This run uses the IHP SG13G2 PDK with a modified .lib file. The gates' delay, capacitance and power values were changed, so the results differ from those of the original IHP SG13G2. The other PDK files (.lef, .gds, wire RC) are unchanged.

`src/rtl/fft_pkg.sv`:
```
// Shared types and elaboration-time helpers for the SDF FFT control path.
// Stage offsets and total latency are counted in pipe_en cycles.
package fft_pkg;

    localparam int LOG2N_DEF = 4;

    typedef enum logic [1:0] {
        IDLE,
        RUN,
        DRAIN
    } state_t;

    // Enables consumed by stages 0..s-1: each stage delays by N>>(k+1) plus its butterfly registers.
    function automatic int stage_off(input int s, input int log2n, input int bf_lat);
        int acc;
        acc = 0;
        for (int k = 0; k < s; k++) begin
            acc += ((1 << log2n) >> (k + 1)) + bf_lat;
        end
        return acc;
    endfunction

    function automatic int pipe_latency(input int log2n, input int bf_lat);
        return stage_off(log2n, log2n, bf_lat);
    endfunction

endpackage

```
`src/rtl/en_delay.sv`:
```
// Enable-gated WIDTH x DELAY shift register; DELAY enables from din to dout.
// No backpressure: it advances only when en is high and holds otherwise.
module en_delay #(
    parameter int WIDTH = 3,
    parameter int DELAY = 19
) (
    input  logic             clk,
    input  logic             clear_n,
    input  logic             en,
    input  logic [WIDTH-1:0] din,
    output logic [WIDTH-1:0] dout
);

    logic [DELAY-1:0][WIDTH-1:0] sr;

    always_ff @(posedge clk or negedge clear_n) begin
        if (!clear_n) begin
            sr <= '0;
        end else if (en) begin
            sr <= {sr[DELAY-2:0], din};
        end
    end

    assign dout = sr[DELAY-1];

endmodule

```
`src/rtl/fft_sdf_sequencer.sv`:
```
// SDF FFT sequencer: input handshake, pipe_en, stage selects and output tags (LATENCY+1 enables).
// in_ready drops only while draining; there is no downstream backpressure.
module fft_sdf_sequencer
    import fft_pkg::*;
#(
    parameter int LOG2N  = LOG2N_DEF,
    parameter int BF_LAT = 1
) (
    input  logic             clk,
    input  logic             clear_n,
    input  logic             in_valid,
    input  logic             in_last,
    input  logic             in_flush,
    output logic             in_ready,
    output logic             pipe_en,
    output logic [LOG2N-1:0] stage_sel,
    output logic             out_valid,
    output logic             out_sof,
    output logic             out_eof,
    output logic             busy,
    output logic             err_frame
);

    localparam int N       = 1 << LOG2N;
    localparam int LATENCY = pipe_latency(LOG2N, BF_LAT);
    localparam int CW      = $clog2(LATENCY + 1);
    localparam logic [LOG2N-1:0] POS_LAST = LOG2N'(N - 1);

    state_t           state;
    logic [LOG2N-1:0] pos;
    logic [CW-1:0]    drain_cnt;
    logic             acc;
    logic [2:0]       tag_in;
    logic [2:0]       tag_out;

    assign in_ready = (state != DRAIN);
    assign busy     = (state != IDLE);
    assign acc      = in_valid & in_ready;
    assign pipe_en  = (state == DRAIN) | in_valid;

    always_ff @(posedge clk or negedge clear_n) begin
        if (!clear_n) begin
            state     <= IDLE;
            pos       <= '0;
            drain_cnt <= '0;
            err_frame <= 1'b0;
        end else begin
            if (pipe_en) begin
                pos <= pos + 1'b1;
            end
            // A short frame resyncs the counter so the next beat starts a fresh frame.
            if (acc & in_last & (pos != POS_LAST)) begin
                err_frame <= 1'b1;
                pos       <= '0;
            end
            case (state)
                IDLE: begin
                    if (acc) begin
                        state <= RUN;
                    end
                end
                RUN: begin
                    if (acc & in_last & in_flush) begin
                        state     <= DRAIN;
                        drain_cnt <= CW'(LATENCY);
                    end
                end
                DRAIN: begin
                    if (drain_cnt == CW'(1)) begin
                        state     <= IDLE;
                        pos       <= '0;
                        drain_cnt <= '0;
                    end else begin
                        drain_cnt <= drain_cnt - 1'b1;
                    end
                end
                default: state <= IDLE;
            endcase
        end
    end

    // Stage s sees the sample stream OFF_s enables late; its mode is the top-down bit s of that phase.
    for (genvar s = 0; s < LOG2N; s++) begin : g_sel
        localparam logic [LOG2N-1:0] OFF_S    = LOG2N'(stage_off(s, LOG2N, BF_LAT) % N);
        localparam logic [LOG2N-1:0] SEL_MASK = LOG2N'(1 << (LOG2N - 1 - s));
        assign stage_sel[s] = |((pos - OFF_S) & SEL_MASK);
    end

    assign tag_in = {acc, acc & (pos == '0), acc & in_last};

    en_delay #(
        .WIDTH(3),
        .DELAY(LATENCY)
    ) u_tag_dly (
        .clk    (clk),
        .clear_n(clear_n),
        .en     (pipe_en),
        .din    (tag_in),
        .dout   (tag_out)
    );

    always_ff @(posedge clk or negedge clear_n) begin
        if (!clear_n) begin
            {out_valid, out_sof, out_eof} <= 3'b000;
        end else if (pipe_en) begin
            {out_valid, out_sof, out_eof} <= tag_out;
        end
    end

endmodule

```
`config.mk`:
```
export PLATFORM = ihp-sg13g2
export DESIGN_NAME = fft_sdf_sequencer
export DESIGN_NICKNAME = d
export VERILOG_FILES = /design/src/rtl/fft_pkg.sv /design/src/rtl/en_delay.sv /design/src/rtl/fft_sdf_sequencer.sv
export SDC_FILE = /design/constraint.sdc
export NUM_CORES = 1
export LEC_CHECK = 0
export BUFFER_PORTS_ARGS = -buffer_cell sg13g2_buf_4
export CORE_ASPECT_RATIO = 2
export CORE_MARGIN = 20
export CORE_UTILIZATION = 60
export DETAILED_ROUTE_END_ITERATION = 16
export GPL_TIMING_DRIVEN = 1
export LIB_FILES = /design/modified/sg13g2_stdcell_typ_1p20V_25C.lib
export PLACE_DENSITY_LB_ADDON = 0.15
export SLEW_MARGIN = 15
export SYNTH_ARGS = -nofsm -noshare
export SYNTH_HDL_FRONTEND = slang
export SYNTH_SLANG_ARGS = --single-unit
```
`constraint.sdc`:
```
create_clock -name clk -period 3.1 [get_ports clk]
set_clock_uncertainty 0.05 [all_clocks]
set_input_delay 0.31 -clock clk [delete_from_list [all_inputs] [get_ports clk]]
set_output_delay 0.31 -clock clk [all_outputs]
set_load 0.01 [all_outputs]
```
`ihp-sg13g2_excerpts/config.mk`:
```
# Some lines of ihp-sg13g2/config.mk
# A value set with ?= is a default, which the design's own settings replace.
export DONT_USE_CELLS += \
sg13g2_lgcp_1 \
sg13g2_sighold \
sg13g2_slgcp_1 \
sg13g2_dfrbp_2
export MIN_ROUTING_LAYER    ?= Metal2
export MAX_ROUTING_LAYER    ?= Metal5
```
`ihp-sg13g2_excerpts/tech.lef`:
```
# Some lines of ihp-sg13g2/lef/sg13g2_tech.lef
LAYER Metal2
  TYPE ROUTING ;
  DIRECTION VERTICAL ;
  PITCH 0.48 ;
  WIDTH 0.20 ;
END Metal2
LAYER Metal3
  TYPE ROUTING ;
  DIRECTION HORIZONTAL ;
  PITCH 0.42 ;
  WIDTH 0.20 ;
END Metal3
LAYER Metal4
  TYPE ROUTING ;
  DIRECTION VERTICAL ;
  PITCH 0.48 ;
  WIDTH 0.20 ;
END Metal4
LAYER Metal5
  TYPE ROUTING ;
  DIRECTION HORIZONTAL ;
  PITCH 0.42 ;
  WIDTH 0.20 ;
END Metal5
# Some lines of ihp-sg13g2/lef/sg13g2_stdcell.lef
SITE CoreSite
  CLASS CORE ;
  SIZE 0.48 BY 3.78 ;
END CoreSite
```
`ihp-sg13g2_excerpts/setRC.tcl`:
```
# Some lines of ihp-sg13g2/setRC.tcl
# Resistance in kohm and capacitance in pF, per um of wire. Final timing uses extracted values instead.
set_layer_rc -layer Metal2 -resistance 2.53519E-03 -capacitance 1.69121E-04
set_layer_rc -layer Metal3 -resistance 1.54329E-03 -capacitance 1.82832E-04
set_layer_rc -layer Metal4 -resistance 6.31424E-04 -capacitance 1.66454E-04
set_layer_rc -layer Metal5 -resistance 6.84051E-04 -capacitance 8.57431E-05
set_wire_rc -signal -resistance 2.07259E-03 -capacitance 1.73072E-04
set_wire_rc -clock -resistance 2.48603E-03 -capacitance 1.44812E-04
```
`ihp-sg13g2_excerpts/modified/cells.lib`:
```
/* Modified .lib (not the original IHP SG13G2 values) */
/* Excerpt of the modified library that the flow read. Cells: for some kinds of gate, the type with
   the most total area after synthesis of the first run. It also covers part of the worst setup path
   after synthesis of the first run. Delay tables are given for some arcs of that path, cut to the
   rows and columns near its slews and loads. Of an arc's conditions, only those that set its delay
   on the path are kept. Further tables are examples, with their first few index points only. Other
   cells, attributes and tables are omitted. */
/* /design/modified/sg13g2_stdcell_typ_1p20V_25C.lib (modified) */
library (sg13g2_stdcell_typ_1p20V_25C) {
  delay_model : table_lookup;
  capacitive_load_unit (1,pf);
  leakage_power_unit : "1pW";
  time_unit : "1ns";
  voltage_unit : "1V";
  nom_voltage : 1.2;
  power_lut_template (POWER_7x7ds1) {
    variable_1 : input_transition_time;
    variable_2 : total_output_net_capacitance;
  }
  lu_table_template (TIMING_DELAY_7x7ds1) {
    variable_1 : input_net_transition;
    variable_2 : total_output_net_capacitance;
  }
  power_lut_template (passive_POWER_7x1ds1) {
    variable_1 : input_transition_time;
  }
  cell (sg13g2_a21oi_1) {
    area : 9.072;
    cell_leakage_power : 194.611;
    pin (Y) {
      direction : "output";
      function : "!((A1*A2)+B1)";
      timing () {
        related_pin : "A1";
        timing_sense : negative_unate;
        timing_type : combinational;
        cell_rise (TIMING_DELAY_7x7ds1) {
          index_1 ("0.0186, 0.0966, 0.174");
          index_2 ("0.001, 0.0234");
          values ( \
            "0.0647361, 0.24661", \
            "0.100254, 0.291404", \
            "0.119697, 0.329064" \
          );
        }
      }
    }
    pin (A1) {
      direction : "input";
      capacitance : 0.00295364;
    }
    pin (A2) {
      direction : "input";
      capacitance : 0.0029885;
    }
    pin (B1) {
      direction : "input";
      capacitance : 0.00282072;
    }
  }
  cell (sg13g2_buf_2) {
    area : 9.072;
    cell_leakage_power : 221.485;
    pin (X) {
      direction : "output";
      function : "A";
      timing () {
        related_pin : "A";
        timing_sense : positive_unate;
        timing_type : combinational;
        cell_rise (TIMING_DELAY_7x7ds1) {
          index_1 ("0.0186, 0.0966");
          index_2 ("0.001, 0.0468, 0.078");
          values ( \
            "0.0605538, 0.136298, 0.183564", \
            "0.100989, 0.177901, 0.225115" \
          );
        }
      }
    }
    pin (A) {
      direction : "input";
      capacitance : 0.00233114;
    }
  }
  cell (sg13g2_dfrbpq_1) {
    area : 48.9888;
    cell_leakage_power : 735.143;
    pin (Q) {
      direction : "output";
      function : "IQ";
      timing () {
        related_pin : "CLK";
        timing_sense : non_unate;
        timing_type : rising_edge;
        cell_fall (TIMING_DELAY_7x7ds1) {
          index_1 ("0.0186, 0.0966, 0.174");
          index_2 ("0.001, 0.0234, 0.039");
          values ( \
            "0.273084, 0.370139, 0.431404", \
            "0.339652, 0.43693, 0.498437", \
            "0.384403, 0.481629, 0.54307" \
          );
        }
      }
    }
    pin (CLK) {
      direction : "input";
      capacitance : 0.00351749;
      internal_power () {
        rise_power (passive_POWER_7x1ds1) {
          index_1 ("0.0186, 0.0966");
          values ( \
            "0.0107154, 0.0103407" \
          );
        }
      }
    }
    pin (D) {
      direction : "input";
      capacitance : 0.00180292;
    }
    pin (RESET_B) {
      direction : "input";
      capacitance : 0.00646006;
    }
    ff (IQ,IQN) {
      clear : "RESET_B'";
      clocked_on : "CLK";
      next_state : "D";
    }
  }
  cell (sg13g2_inv_1) {
    area : 5.4432;
    cell_leakage_power : 103.325;
    pin (Y) {
      direction : "output";
      function : "!(A)";
      timing () {
        related_pin : "A";
        timing_sense : negative_unate;
        timing_type : combinational;
        cell_rise (TIMING_DELAY_7x7ds1) {
          index_1 ("0.0186, 0.0966, 0.174");
          index_2 ("0.001, 0.0234");
          values ( \
            "0.03496, 0.144325", \
            "0.0677168, 0.216544", \
            "0.0840808, 0.273751" \
          );
        }
      }
    }
    pin (A) {
      direction : "input";
      capacitance : 0.0030395;
    }
  }
  cell (sg13g2_mux2_1) {
    area : 18.144;
    cell_leakage_power : 339.948;
    pin (X) {
      direction : "output";
      function : "(!S*A0)+(S*A1)";
      timing () {
        related_pin : "S";
        timing_sense : negative_unate;
        timing_type : combinational;
        when : "(A0 * !A1)";
        cell_fall (TIMING_DELAY_7x7ds1) {
          index_1 ("0.0966, 0.174, 0.3294");
          index_2 ("0.001, 0.0234");
          values ( \
            "0.275187, 0.380795", \
            "0.309226, 0.414645", \
            "0.358051, 0.463621" \
          );
        }
      }
      internal_power () {
        related_pin : "S";
        rise_power (POWER_7x7ds1) {
          index_1 ("0.0186, 0.0966");
          index_2 ("0.001, 0.0234, 0.039");
          values ( \
            "0.00580913, 0.00605272, 0.00607032", \
            "0.00575068, 0.00598191, 0.00601928" \
          );
        }
      }
    }
    pin (A0) {
      direction : "input";
      capacitance : 0.00300299;
    }
    pin (A1) {
      direction : "input";
      capacitance : 0.00311538;
    }
    pin (S) {
      direction : "input";
      capacitance : 0.00545433;
    }
  }
  cell (sg13g2_nand2_1) {
    area : 7.2576;
    cell_leakage_power : 135.68;
    pin (Y) {
      direction : "output";
      function : "!(A*B)";
      timing () {
        related_pin : "A";
        timing_sense : negative_unate;
        timing_type : combinational;
        cell_rise (TIMING_DELAY_7x7ds1) {
          index_1 ("0.0186, 0.0966");
          index_2 ("0.001, 0.0234, 0.039");
          values ( \
            "0.0320324, 0.122473, 0.183435", \
            "0.0616249, 0.182613, 0.24575" \
          );
        }
      }
    }
    pin (A) {
      direction : "input";
      capacitance : 0.00282821;
    }
    pin (B) {
      direction : "input";
      capacitance : 0.00291856;
    }
  }
  cell (sg13g2_nor2_1) {
    area : 7.2576;
    cell_leakage_power : 145.116;
    pin (Y) {
      direction : "output";
      function : "!(A+B)";
      timing () {
        related_pin : "B";
        timing_sense : negative_unate;
        timing_type : combinational;
        cell_rise (TIMING_DELAY_7x7ds1) {
          index_1 ("0.0186, 0.0966");
          index_2 ("0.001, 0.0234");
          values ( \
            "0.0347348, 0.164526", \
            "0.0571519, 0.199124" \
          );
        }
      }
    }
    pin (A) {
      direction : "input";
      capacitance : 0.00343597;
    }
    pin (B) {
      direction : "input";
      capacitance : 0.00329854;
    }
  }
  cell (sg13g2_o21ai_1) {
    area : 9.072;
    cell_leakage_power : 206.423;
    pin (Y) {
      direction : "output";
      function : "!((A1+A2)*B1)";
      timing () {
        related_pin : "A1";
        timing_sense : negative_unate;
        timing_type : combinational;
        cell_rise (TIMING_DELAY_7x7ds1) {
          index_1 ("0.0186, 0.0966, 0.174");
          index_2 ("0.001, 0.0234");
          values ( \
            "0.0655047, 0.219154", \
            "0.0934413, 0.250911", \
            "0.111606, 0.27809" \
          );
        }
      }
      internal_power () {
        related_pin : "B1";
        rise_power (POWER_7x7ds1) {
          index_1 ("0.0186, 0.0966");
          index_2 ("0.001, 0.0234, 0.039");
          values ( \
            "0.00163983, 0.00213711, 0.00212973", \
            "0.00149133, 0.00190857, 0.0019463" \
          );
        }
      }
    }
    pin (A1) {
      direction : "input";
      capacitance : 0.00316926;
    }
    pin (A2) {
      direction : "input";
      capacitance : 0.00314016;
    }
    pin (B1) {
      direction : "input";
      capacitance : 0.00301705;
    }
  }
  cell (sg13g2_or3_1) {
    area : 12.7008;
    cell_leakage_power : 120.704;
    pin (X) {
      direction : "output";
      function : "(A+B+C)";
      timing () {
        related_pin : "A";
        timing_sense : positive_unate;
        timing_type : combinational;
        cell_rise (TIMING_DELAY_7x7ds1) {
          index_1 ("0.0186, 0.0966");
          index_2 ("0.001, 0.0234, 0.039");
          values ( \
            "0.101354, 0.207549, 0.276174", \
            "0.165544, 0.272359, 0.340921" \
          );
        }
      }
    }
    pin (A) {
      direction : "input";
      capacitance : 0.00316496;
    }
    pin (B) {
      direction : "input";
      capacitance : 0.00308371;
    }
    pin (C) {
      direction : "input";
      capacitance : 0.00293176;
    }
  }
  cell (sg13g2_xnor2_1) {
    area : 14.5152;
    cell_leakage_power : 185.029;
    pin (Y) {
      direction : "output";
      function : "!(A^B)";
      timing () {
        related_pin : "A";
        timing_sense : non_unate;
        timing_type : combinational;
        cell_rise (TIMING_DELAY_7x7ds1) {
          index_1 ("0.0186, 0.0966, 0.174");
          index_2 ("0.001, 0.0234, 0.039");
          values ( \
            "0.0538521, 0.184551, 0.273584", \
            "0.0811184, 0.216397, 0.30579", \
            "0.0980567, 0.243903, 0.334069" \
          );
        }
      }
    }
    pin (A) {
      direction : "input";
      capacitance : 0.00579044;
    }
    pin (B) {
      direction : "input";
      capacitance : 0.00524096;
    }
  }
}
```
Results with the modified .lib:
## Word-level counts from Yosys, hierarchy flattened

Cells that the tools add are included.

| operators by class | value |
|---|---|
| add/sub/neg operators | 5 |
| bitwise operators | 6 |
| equal/unequal tests | 8 |
| reduce and logical (&&, ||, !) cells | 6 |
| mux-type cells | 11 |

Operators by type and width:

| kind | count |
|---|---|
| 2-to-1 mux 4 bit | 4 |
| 2-to-1 mux 5 bit | 2 |
| case mux 5 bit (2 select lines) | 1 |
| 2-to-1 mux 2 bit | 3 |
| != test 2 bit, second input constant | 3 |
| case mux 2 bit (3 select lines) | 1 |
| bitwise AND 1 bit | 5 |
| == test 5 x 1 -> 1 bit, second input constant | 1 |
| subtractor 5 x 1 -> 5 bit, second input constant | 1 |
| adder 4 x 1 -> 4 bit, second input constant | 1 |
| zero test 4 bit | 1 |
| != test 4 bit, second input constant | 1 |
| nonzero test 2 bit | 2 |
| AND reduction 3 bit | 1 |
| subtractor 3 x 1 -> 3 bit, second input constant | 1 |
| == test 2 x 1 -> 1 bit, second input constant | 1 |
| == test 2 bit, second input constant | 1 |
| zero test 2 bit | 1 |
| != test 2 x 1 -> 1 bit, second input constant | 1 |
| AND reduction 2 bit | 1 |
| subtractor 2 bit, second input constant | 1 |
| bitwise OR 1 bit | 1 |
| subtractor 1 bit, second input constant | 1 |

| word-level totals | value |
|---|---|
| bits in registers | 72 |
| word-level logic and storage cells | 62 |
| output and inout port bits | 11 |

## Longest topological paths before layout

Gate-level depths: netlist of the first run.

| logic depth | value |
|---|---|
| depth after elaboration | 7 |
| mapped depth | 6 |

## By module

From an unflattened synthesis of the first run, not the netlist that was laid out.

| second synthesis, totals | value |
|---|---|
| cell total of the unflattened synthesis | 207 |
| area, all modules | 5577.4 um^2 |

By module, submodules not included:

| module | instances | area each (um^2) | cells an instance | seq. area each (um^2) |
|---|---|---|---|---|
| en_delay | 1 | 4135.0 | 124 | 2792.4 |
| fft_sdf_sequencer | 1 | 1442.4 | 83 | 734.8 |

## Least setup slack after synthesis of the first run

Ideal clock, no wire load.

| path | value |
|---|---|
| path type | register to register |
| from | register state[1] |
| to | register out_eof |
| clock period less this slack | 1.393 ns |
| cell stages (with the launch flop) | 6 |
| path slack | 1.707 ns |
| library setup time | 0.230 ns |
| data arrival time | 1.114 ns |
| data required time | 2.820 ns |
| cells stage by stage | dfrbpq_1 nor2b_2 nor2_1 buf_2 buf_2 mux2_1 |

| on the way | value |
|---|---|
| longest elaborated chain between the ends | 2 |

Ends and longest elaborated chain:

| item | RTL line | RTL |
|---|---|---|
| from (decl) | fft_sdf_sequencer.sv:29 | `state_t state;` |
| from (signal assigned) | fft_sdf_sequencer.sv:43 | `state <= IDLE;` |
| from (signal assigned) | fft_sdf_sequencer.sv:59 | `state <= RUN;` |
| from (signal assigned) | fft_sdf_sequencer.sv:64 | `state <= DRAIN;` |
| == test 2 bit | fft_sdf_sequencer.sv:39 | `assign pipe_en = (state == DRAIN) \| in_valid;` |
| bitwise OR 1 bit | fft_sdf_sequencer.sv:39 |  |
| to (signal assigned) | fft_sdf_sequencer.sv:106 | `{out_valid, out_sof, out_eof} <= tag_out;` |
| to (decl) | fft_sdf_sequencer.sv:19 | `output logic out_eof,` |

No other way between the ends.
A chain may end at the register's enable or synchronous reset.

## Worst setup path after layout of the first run

| path | value |
|---|---|
| from | register state[1] |
| to | register u_tag_dly.sr (netlist bit u_tag_dly.dout[2]) |

| on the way | value |
|---|---|
| longest elaborated chain between the ends | 2 |

Ends and longest elaborated chain:

| item | RTL line | RTL |
|---|---|---|
| == test 2 bit | fft_sdf_sequencer.sv:39 |  |
| bitwise OR 1 bit | fft_sdf_sequencer.sv:39 |  |
| to (signal assigned) | en_delay.sv:20 | `sr <= {sr[DELAY-2:0], din};` |
| to (decl) | en_delay.sv:14 | `logic [DELAY-1:0][WIDTH-1:0] sr;` |

No other way between the ends.

## Cells and area after synthesis of the first run, for the excerpt's cell types

Cells by type:

| cell | count | area of all instances (um^2) |
|---|---|---|
| dfrbpq_1 | 72 | 3527.2 |
| mux2_1 | 56 | 1016.1 |
| o21ai_1 | 10 | 90.7 |
| nand2_1 | 9 | 65.3 |
| a21oi_1 | 7 | 63.5 |
| buf_2 | 7 | 63.5 |
| nor2_1 | 8 | 58.1 |
| inv_1 | 8 | 43.5 |
| xnor2_1 | 2 | 29.0 |
| or3_1 | 1 | 12.7 |
| other types (15) | 32 | 342.8 |
| all cells | 212 | 5312.5 |

## Slew, load and delay along the worst setup path after synthesis of the first run

Ideal clock, no wire load.

| launch | value |
|---|---|
| path type | register to register |
| launch clock arrival | 0.0000 ns |

Arc by arc:

| cell | timing arc | edges | input transition (ns) | load capacitance (pF) | arc delay (ns) |
|---|---|---|---|---|---|
| dfrbpq_1 | CLK -> Q | rise -> fall | 0.0000 | 0.0215 | 0.3459 |
| nor2b_2 | B_N -> Y | fall -> fall | 0.1296 | 0.0173 | 0.1363 |
| nor2_1 | B -> Y | fall -> rise | 0.0574 | 0.0024 | 0.0542 |
| buf_2 | A -> X | rise -> rise | 0.0453 | 0.0228 | 0.1107 |
| buf_2 | A -> X | rise -> rise | 0.0628 | 0.0550 | 0.1724 |
| mux2_1 | S -> X | rise -> fall | 0.1306 | 0.0018 | 0.2940 |

| at the end point | value |
|---|---|
| data arrival time | 1.1136 ns |
| data required time | 2.8202 ns |
| path slack | 1.7067 ns |

Results with the modified .lib:
==> flow_summary_export.csv, run 1 <==
group,metric,value,unit
outcome,outcome,"finished, violations left",
outcome,failed_checks,"max-fanout violations",
worst_setup_path,r2r_slack,1000,ps
detailed_routing,num_vias,1754,
detailed_routing,vias_per_cell,6.69,
yosys,synthTopCellsByArea,"dfrbpq_1 (66%), mux2_1 (19%), o21ai_1 (1.7%)",
grt,grtUsagemetal2,17.6,%
cts,cts_buffers,17,
sta,drv_fanout,1,
yosys,ys_seq_area_share,66.4,%
layout,drive_gt1_share,17.6,%
layout,nets,261,
detailed_routing,wl_per_cell,28.2,um
yosys,syn-mean-instance-area,25.1,sq um
power,leakage,301,nW
yosys,synth_top_area_cell,"dfrbpq_1",
sta,hold_violations,0,
detailed_routing,drtIter0Drc,101,
sta,finalSetupViolCount,0,
yosys,mappedNetlistArea,5310,sq um
place,place_congestion,0.495,
sta,relSlewSlack,85.9,%
sta,max_freq,475,MHz
grt,grt_max_degree,17,
yosys,syn_nets,217,
detailed_routing,ant_nets,0,
die,initial_utilization,62.4,%
yosys,ys.flop_type,"dfrbpq_1",
die,core,8510,sq um
cts,htreeDepth,4,
cts,clk_latency,340,ps
yosys,netlist_instances,212,
cts,postCtsSetupBuffers,0,
worst_setup_path,required,3170,ps
die,tap_cells,0,
power,ir_worst_vdd,0.00250,V
yosys,yosysUniqueCellTypes,25,
sta,worst_slew_pin_slew,352,ps
cts,cts_tree,"built",
layout,finalNonFillerCells,262,
worst_setup_path,crit_top_cell,"buf_1",
place,place_inst,237,
worst_setup_path,critical_path_buf_inv_count,3,
cts,clock-root-buffer,"buf_4",
die,rows,34,
cts,cts_resized,0,
worst_setup_path,worst_ep_arrival_time,2170,ps
sta,timing.final.crit_share,67.9,%
min_path,hold_path_class,"input pin to flip-flop",
die,die_w,107,um
worst_setup_path,max_stage_delay,420,ps
die,boundaryPins,16,
worst_setup_path,slowest_stage,"dfrbpq_1",
cts,ctsHoldBuffers,0,
grt,top_usage_layer,"Metal2",
worst_setup_path,r2r_cells,6,
detailed_routing,drt_pass1_iterations,4,
die,chipHeight,173,um
cts,clock-sinks,72,
sta,whs,168,ps
worst_setup_path,worstPathMaxFanout,7,
worst_setup_path,end_kind,"flip-flop",
cts,path_clk_slew,40,ps
grt,antenna_found_initial,0,
sta,tns,0,ps
grt,metal3_usage,7.49,%
grt,grt_pass1_vias,1817,
layout,diodes,0,
worst_setup_path,crit_family,"buffers and inverters",
grt,grt_util_metal4,0.229,%
power,powerDensity,457,nW/um^2
sta,layout_min_cycle_time,2100,ps
place,hpwl,5.54,mm
detailed_routing,wirelength,7.39,mm
die,die_area,18400,sq um
sta,rsz0062_at_grt,"false",
worst_setup_path,critPathKind,"flip-flop to flip-flop",
min_path,hold_end,"state[0]",
yosys,synth.top_cell.area_share,66.4,%
yosys,ys_warn_count,1,
detailed_routing,drc,0,
yosys,ys_seq_elements,72,
sta,slew_violations,0,
cts,clockBufferDepth,2,
grt,grt_overflow,0,
layout,area_delta_synth_final,14.5,%
grt,grt_pass1_wl,11.8,mm
run,cap_violations,0,
worst_setup_path,startpoint_type,"flip-flop",
min_path,min_path_cells,3,
worst_setup_path,r2r_start,"state[1]",
worst_setup_path,crit_chain,"nor2b_2, nor2_1, buf_1, buf_2, buf_1, mux2_1",
grt,track_usage,6.06,%
worst_setup_path,r2r-end,"u_tag_dly.dout[2]",
min_path,hp-start,"in_valid",
place,port_buffers,15,
## where the power goes
| part | internal [mW] | switching, mW |
|---|---|---|
| Sequential | 1.71 | 0.163 |
| Combinational | 0.171 | 0.151 |
| Clock | 0.322 | 0.261 |
## layout make-up
cell class,count,area [sq um]
clock buffers,25,508
fillers,362,2430
inverters,9,50.8
multi-input cells,119,1620
flip-flops and latches,72,3530
repair buffers,37,381
## sequential cells by signal, indices dropped and copies added, names as in the netlist
signal / count
out_eof: 1
pos: 4
out_sof: 1
u_tag_dly.dout: 3
drain_cnt: 5
u_tag_dly.sr: 54
err_frame: 1
out_valid: 1
state: 2
## logic make-up (layout without fill, tap and decap cells)
group                     count (synthesis)  after routing  synth area share [%]
DFF                                      72             72                  66.4
buffers and inverters                    21             71                  3.14
muxes                                    56             56                  19.1
xor gates and xnor gates                  4              4                  1.09
AOI/OAI and AO/OA                        22             22                  4.13
and+or+nand+nor                          37             37                  6.11
## metrics by stage
step | instance area (sq um) | power [mW] | utilization (%) | setup slack (ps)
detailed placement | 5580 | 2.21 | 65.5 | 1040
global placement | 5580 | 2.18 | 65.5 | 1220
global route | 6090 | 2.90 | 71.5 | 834
CTS | 6090 | 2.81 | 71.5 | 995
finish | 6090 | 2.78 | 71.5 | 996
floorplan | 5310 | 2.05 | - | 1710
## worst register-to-register path, delay by kind of cell (launching register included)
family | cells | stage delay, ps
AND/OR/NAND/NOR | 2 | 440
buffers and inverters | 3 | 630
multiplexers | 1 | 340
flip-flops | 1 | 420
## cell usage after synthesis, drive strengths merged (2+ instances only)
cell and instances:
a21oi 9, mux2 56, inv 9, nand4 3
nor3 5, nor2b 4, dfrbpq 72, nand2 9
xnor2 2, buf 12, xor2 2, nor4 4
nor2 8, a22oi 2, o21ai 10
## placed cells by master, fill, tap and decap left out, types with 2 or more instances in the layout
| master | instances |
|---|---|
| dfrbpq_1 | 72 |
| mux2_1 | 56 |
| buf_4 | 24 |
| buf_1 | 20 |
| buf_8 | 16 |
| o21ai_1 | 10 |
| nand2_1 | 9 |
| nor2_1 | 8 |
| inv_1 | 8 |
| a21oi_1 | 7 |
| nor3_1 | 5 |
| nor4_1 | 4 |
| nand4_1 | 3 |
| nor2b_1 | 3 |
| xnor2_1 | 2 |
| xor2_1 | 2 |
| a21oi_2 | 2 |
| a22oi_1 | 2 |
| buf_2 | 2 |
## worst max-delay path by stage
| stage | from | endpoint | depth (start not counted) |
|---|---|---|---|
| 6_report | state[1] | u_tag_dly.dout[2] | 6 |
| 5_1_grt | state[1] | out_valid | 6 |
| 4_1_cts | state[1] | u_tag_dly.sr[44] | 6 |
| 3_5_place_dp | state[1] | u_tag_dly.dout[2] | 6 |
| 3_3_place_gp | state[1] | out_valid | 6 |
| 2_1_floorplan | state[1] | out_eof | 5 |
## layer usage
metal / wire [um] / share of wire (%)
Metal2: 4500 / 61
Metal3: 2620 / 35
Metal4: 271 / 3.7
Metal5: 0 / 0
Power figures use the tool's default switching activity.
==> run 2: changes to the inputs <==
--- a/config.mk
+++ b/config.mk
@@ -5,10 +5,11 @@
 export SDC_FILE = /design/constraint.sdc
 export NUM_CORES = 1
 export LEC_CHECK = 0
+export ABC_AREA = 1
 export BUFFER_PORTS_ARGS = -buffer_cell sg13g2_buf_4
 export CORE_ASPECT_RATIO = 2
 export CORE_MARGIN = 20
-export CORE_UTILIZATION = 60
+export CORE_UTILIZATION = 53
 export DETAILED_ROUTE_END_ITERATION = 16
 export GPL_TIMING_DRIVEN = 1
 export LIB_FILES = /design/modified/sg13g2_stdcell_typ_1p20V_25C.lib
==> constraint.sdc (replaced) <==
create_clock -name clk -period 1.9 [get_ports clk]
set_clock_uncertainty 0.05 [all_clocks]
set_input_delay 0.19 -clock clk [delete_from_list [all_inputs] [get_ports clk]]
set_output_delay 0.19 -clock clk [all_outputs]
set_load 0.01 [all_outputs]
Results with the modified .lib:
==> run 2 against run 1 <==
  * The run still ends with max-fanout violations unresolved
  * Clock power up 63%
  * Combinational power up 93%
  * Die area up 8.9%
  * Critical path type is now flip-flop to output port
  * Largest power group unchanged
==> flow_summary_export.csv, run 2 <==
group,metric,value,unit
outcome,outcome,"finished, violations left",
outcome,failed_checks,"max-fanout violations",
cts,cts_resized,0,
grt,grt_pass1_vias,1855,
layout,nFillCells,463,
grt,grt_pass1_wl,10.9,mm
worst_setup_path,r2r_slack,280,ps
yosys,synth_top_area_cell,"dfrbpq_1",
cts,clock-root-buffer,"buf_4",
yosys,syn_nets,248,
place,place_congestion,0.500,
detailed_routing,wirelength,6.77,mm
sta,drv_fanout,1,
detailed_routing,vias_per_cell,5.79,
yosys,yosysUniqueCellTypes,20,
cts,clk_latency,340,ps
layout,area_delta_synth_final,15.5,%
cts,ctsHoldBuffers,0,
sta,tns,0,ps
min_path,hold_path_class,"input pin to flip-flop",
sta,rsz0062_at_grt,"false",
detailed_routing,drt_pass1_iterations,4,
yosys,synth_top_cells_by_count,"dfrbpq_1 (72), mux2_1 (35), inv_1 (25), nor2_1 (25), o21ai_1 (25)",
die,boundaryPins,16,
yosys,synth.top_cell.area_share,66.6,%
sta,fin_ws,131,ps
power,ir_worst_vdd,0.00541,V
worst_setup_path,startpoint_type,"flip-flop",
sta,worst_slew_pin_slew,282,ps
layout,final_common_cell,"dfrbpq_1",
die,chipHeight,181,um
grt,grt_overflow,0,
yosys,yosys.cell_count.top_type,"dfrbpq_1",
die,core,9540,sq um
cts,htreeDepth,4,
die,die_area,20100,sq um
sta,slew_violations,0,
layout,fin_util,64.2,%
sta,relSlewSlack,88.7,%
sta,layout_min_cycle_time,1770,ps
grt,grt_max_degree,17,
die,rows,36,
sta,max_freq,565,MHz
detailed_routing,wl_metal4,15,um
detailed_routing,wl_metal2,4.14,mm
worst_setup_path,critPathKind,"flip-flop to output port",
yosys,ys_seq_elements,72,
layout,largest_reg_flops,54,
worst_setup_path,worst_ep_arrival_time,1530,ps
detailed_routing,ant_nets,0,
die,initial_utilization,55.6,%
layout,drive_gt1_share,15.8,%
place,hpwl,5.02,mm
detailed_routing,drc,0,
yosys,ys_seq_area_share,66.6,%
sta,timing.final.crit_share,93.1,%
layout,nets,303,
yosys,mappedNetlistArea,5300,sq um
detailed_routing,drtIter0Drc,75,
yosys,netlist_instances,243,
worst_setup_path,end_kind,"output port",
cts,clock-sinks,72,
worst_setup_path,required,1660,ps
power,powerDensity,754,nW/um^2
detailed_routing,metal3_length,2.62,mm
detailed_routing,wl_per_cell,22.3,um
cts,cts_tree,"built",
cts,clockBufferDepth,2,
run,cap_violations,0,
grt,track_usage,5.08,%
layout,regArea,3530,sq um
cts,cts_buffers,17,
layout,top_register,"u_tag_dly.sr",
place,pre_cts_slack,303,ps
detailed_routing,num_vias,1760,
yosys,ys.flop_type,"dfrbpq_1",
sta,finalSetupViolCount,0,
layout,largestRegisters,"u_tag_dly.sr x54, drain_cnt x5, pos x4",
die,tap_cells,0,
yosys,synthTopCellsByArea,"dfrbpq_1 (67%), mux2_1 (12%), o21ai_1 (4.3%)",
yosys,ys_warn_count,1,
layout,multi_input_area,1500,sq um
place,port_buffers,15,
layout,diodes,0,
cts,path_clk_slew,40,ps
yosys,syn-mean-instance-area,21.8,sq um
worst_setup_path,worstPathMaxFanout,8,
sta,hold_violations,0,
grt,antenna_found_initial,0,
cts,postCtsSetupBuffers,0,
power,leakage,395,nW
die,die_w,111,um
layout,layout_common_cells,"dfrbpq_1 (72), mux2_1 (35), buf_1 (27)",
run 2: cell count changes in the layout (fill, tap and decap cells not counted), moves of 4 or more:
cell	change
nand2_1	+6
a21oi_1	+7
o21ai_1	+15
inv_1	+17
nor2_1	+17
buf_1	+7
mux2_1	-21
nor4_1	-4
run 2: power breakdown:
part | total [mW] | internal, mW | switching, mW
Clock | 0.950 | 0.525 | 0.424
Sequential | 3.05 | 2.82 | 0.230
Combinational | 0.620 | 0.297 | 0.323
Total | 4.62 | 3.64 | 0.976
run 2: final cells by class:
| cell class | count | area share (%) |
|---|---|---|
| sequential | 72 | 57.6 |
| multi-input combinational | 136 | 24.5 |
| clock buffer | 25 | 8.30 |
| timing repair buffer | 46 | 7.35 |
| inverter | 25 | 2.22 |
run 2: logic make-up (layout without fill, tap and decap cells):
| family | Yosys count | after routing | synth area share (%) |
|---|---|---|---|
| AOI/OAI and AO/OA | 39 | 39 | 6.68 |
| and+or+nand+nor | 61 | 61 | 9.35 |
| DFF | 72 | 72 | 66.6 |
| buffers and inverters | 35 | 96 | 5.17 |
| muxes | 35 | 35 | 12.0 |
| xor gates and xnor gates | 1 | 1 | 0.274 |
run 2: critical path, cell delays in order (launching register included):
cell and delay, ps:
dfrbpq_1 340, nor2b_2 110, nor2_2 130, buf_1 220, buf_1 150, inv_1 120
buf_4 120
run 2: routing by layer:
metal / up-vias / global-route usage, % / part of all wire (%)
Metal1: 981 / - / -
Metal2: 773 / 14.0 / 61
Metal3: 6 / 7.16 / 39
Metal4: 0 / 0 / 0.22
Metal5: - / 0 / 0
run 2: worst paths after layout:
kind                                  start               end  cells past startpoint
setup / recovery                   state[1]           pipe_en                      6
hold / removal                     in_flush          state[1]                      3
setup reg to reg                   state[1]            pos[3]                      5
hold reg to reg            u_tag_dly.sr[30]  u_tag_dly.sr[33]                      2
max in group asynchronous           clear_n  u_tag_dly.sr[23]                      3
min in group asynchronous           clear_n   u_tag_dly.sr[4]                      1
run 2: stage by stage:
step | hold WS, ps | power [mW] | std cells | cell area (sq um)
CTS | 42.8 | 4.67 | 304 | 6120
global route | 50.2 | 4.83 | 304 | 6120
finish | 56.9 | 4.62 | 304 | 6120
global placement | 392 | 3.67 | 279 | 5610
floorplan | 303 | 3.44 | 243 | 5300
detailed placement | 414 | 3.70 | 279 | 5610
==> run 3: changes to the inputs <==
--- a/config.mk
+++ b/config.mk
@@ -13,7 +13,7 @@
 export DETAILED_ROUTE_END_ITERATION = 16
 export GPL_TIMING_DRIVEN = 1
 export LIB_FILES = /design/modified/sg13g2_stdcell_typ_1p20V_25C.lib
-export PLACE_DENSITY_LB_ADDON = 0.15
+export PLACE_DENSITY_LB_ADDON = 0.08
 export SLEW_MARGIN = 15
 export SYNTH_ARGS = -nofsm -noshare
 export SYNTH_HDL_FRONTEND = slang
Results with the modified .lib:
==> run 3 against run 2 <==
  * The run still ends with max-fanout violations unresolved
  * Die area stayed put
  * Non-clock buffer count is 2 lower
  * Routed wire length is 2.1% lower
  * Flip-flop and latch count stayed put
  * Register-to-register slack better by 60 ps
==> flow_summary_export.csv, run 3 (synthesized netlist as in run 2, its figures left out) <==
group,metric,value,unit
worst_setup_path,crit_start,"state[1]",
sta,drv_fanout,1,
layout,nFillCells,461,
cts,clk_latency,350,ps
detailed_routing,wl_metal2,3.96,mm
place,place_congestion,0.501,
layout,regArea,3530,sq um
detailed_routing,top_layer,"Metal4",
worst_setup_path,critical_path_buf_inv_count,4,
worst_setup_path,worst_ep_arrival_time,1470,ps
layout,fin_util,64.1,%
layout,multi_input_area,1500,sq um
grt,antenna_found_initial,0,
die,chipHeight,181,um
layout,area_delta_synth_final,15.4,%
layout,drive_gt1_share,15.2,%
detailed_routing,drc,0,
sta,layout_min_cycle_time,1710,ps
grt,grt_overflow,0,
cts,clockBufferDepth,2,
outcome,outcome,"finished, violations left",
sta,relSlewSlack,88.0,%
worst_setup_path,crit_chain,"nor2b_2, nor2_2, buf_8, buf_1, inv_1, buf_4",
worst_setup_path,critPathKind,"flip-flop to output port",
grt,grt_pass1_vias,1857,
die,initial_utilization,55.6,%
detailed_routing,drtIter0Drc,109,
sta,rsz0062_at_grt,"false",
sta,worst_slew_pin_slew,301,ps
detailed_routing,wl_per_cell,22.0,um
detailed_routing,metal3_length,2.64,mm
cts,cts_resized,0,
cts,postCtsSetupBuffers,0,
place,hpwl,4.91,mm
sta,slew_violations,0,
place,port_buffers,15,
layout,stdcell_area,6120,sq um
die,die_w,111,um
grt,track_usage,5.20,%
power,p_total,4.61,mW
layout,layout_common_cells,"dfrbpq_1 (72), mux2_1 (35), buf_1 (27)",
die,die_area,20100,sq um
worst_setup_path,slowest_stage,"dfrbpq_1",
worst_setup_path,r2r_slack,340,ps
layout,final_common_cell,"dfrbpq_1",
outcome,failed_checks,"max-fanout violations",
min_path,hold_path_class,"input pin to flip-flop",
worst_setup_path,startpoint_type,"flip-flop",
worst_setup_path,crit_family,"buffers and inverters",
die,rows,36,
layout,finalNonFillerCells,302,
detailed_routing,vias_per_cell,5.82,
run,cap_violations,0,
worst_setup_path,r2r_start,"state[1]",
sta,timing.final.crit_share,89.8,%
cts,clock-root-buffer,"buf_4",
detailed_routing,drt_pass1_iterations,4,
sta,tns,0,ps
worst_setup_path,max_stage_delay,330,ps
layout,nets,301,
min_path,hp-start,"in_flush",
worst_setup_path,worstPathMaxFanout,8,
layout,diodes,0,
die,boundaryPins,16,
worst_setup_path,end_kind,"output port",
cts,htreeDepth,4,
place,place_area,5610,sq um
sta,max_freq,586,MHz
sta,whs,36.7,ps
sta,finalSetupViolCount,0,
power,ir_worst_vdd,0.00568,V
layout,largest_reg_flops,54,
cts,cts_buffers,17,
die,core,9540,sq um
sta,hold_violations,0,
layout,top_register,"u_tag_dly.sr",
cts,cts_tree,"built",
grt,grt_pass1_wl,11.1,mm
die,tap_cells,0,
layout,largestRegisters,"u_tag_dly.sr x54, drain_cnt x5, pos x4",
power,leakage,397,nW
power,powerDensity,754,nW/um^2
sta,fin_ws,194,ps
detailed_routing,ant_nets,0,
worst_setup_path,required,1660,ps
place,pre_cts_slack,363,ps
place,place_inst,277,
detailed_routing,wl_metal4,26,um
detailed_routing,num_vias,1757,
cts,path_clk_slew,40,ps
detailed_routing,wirelength,6.63,mm
grt,grt_max_degree,17,
cts,clock-sinks,72,
cts,ctsHoldBuffers,0,
## run 3: layout make-up
type / instances / area share [%]
sequential: 72 / 57.7
multi-input combinational: 136 / 24.5
clock buffer: 25 / 8.31
timing repair buffer: 44 / 7.30
inverter: 25 / 2.22
## run 3: routing by layer
layer,vias up,track usage (%)
Metal1,972,-
Metal4,0,0
Metal2,770,14.9
Metal5,-,0
Metal3,15,6.91
## run 3: final timing paths
kind	end	cells after the start
min in group asynchronous	state[1]	1
setup reg to reg	pos[3]	5
setup / recovery	pipe_en	6
hold reg to reg	u_tag_dly.sr[3]	2
hold / removal	state[1]	3
max in group asynchronous	u_tag_dly.dout[1]	3
## run 3: power by group
| part | switching, mW | total (mW) | internal, mW |
|---|---|---|---|
| Sequential | 0.218 | 3.04 | 2.82 |
| Clock | 0.428 | 0.954 | 0.526 |
| Combinational | 0.325 | 0.624 | 0.299 |
| Total | 0.971 | 4.61 | 3.64 |
## run 3: worst reg2reg max path, stage by stage (launching register included)
cell      delay (ps)
dfrbpq_1         340
nor2b_2          140
buf_1            190
inv_1            240
o21ai_1          290
nor2_1            80
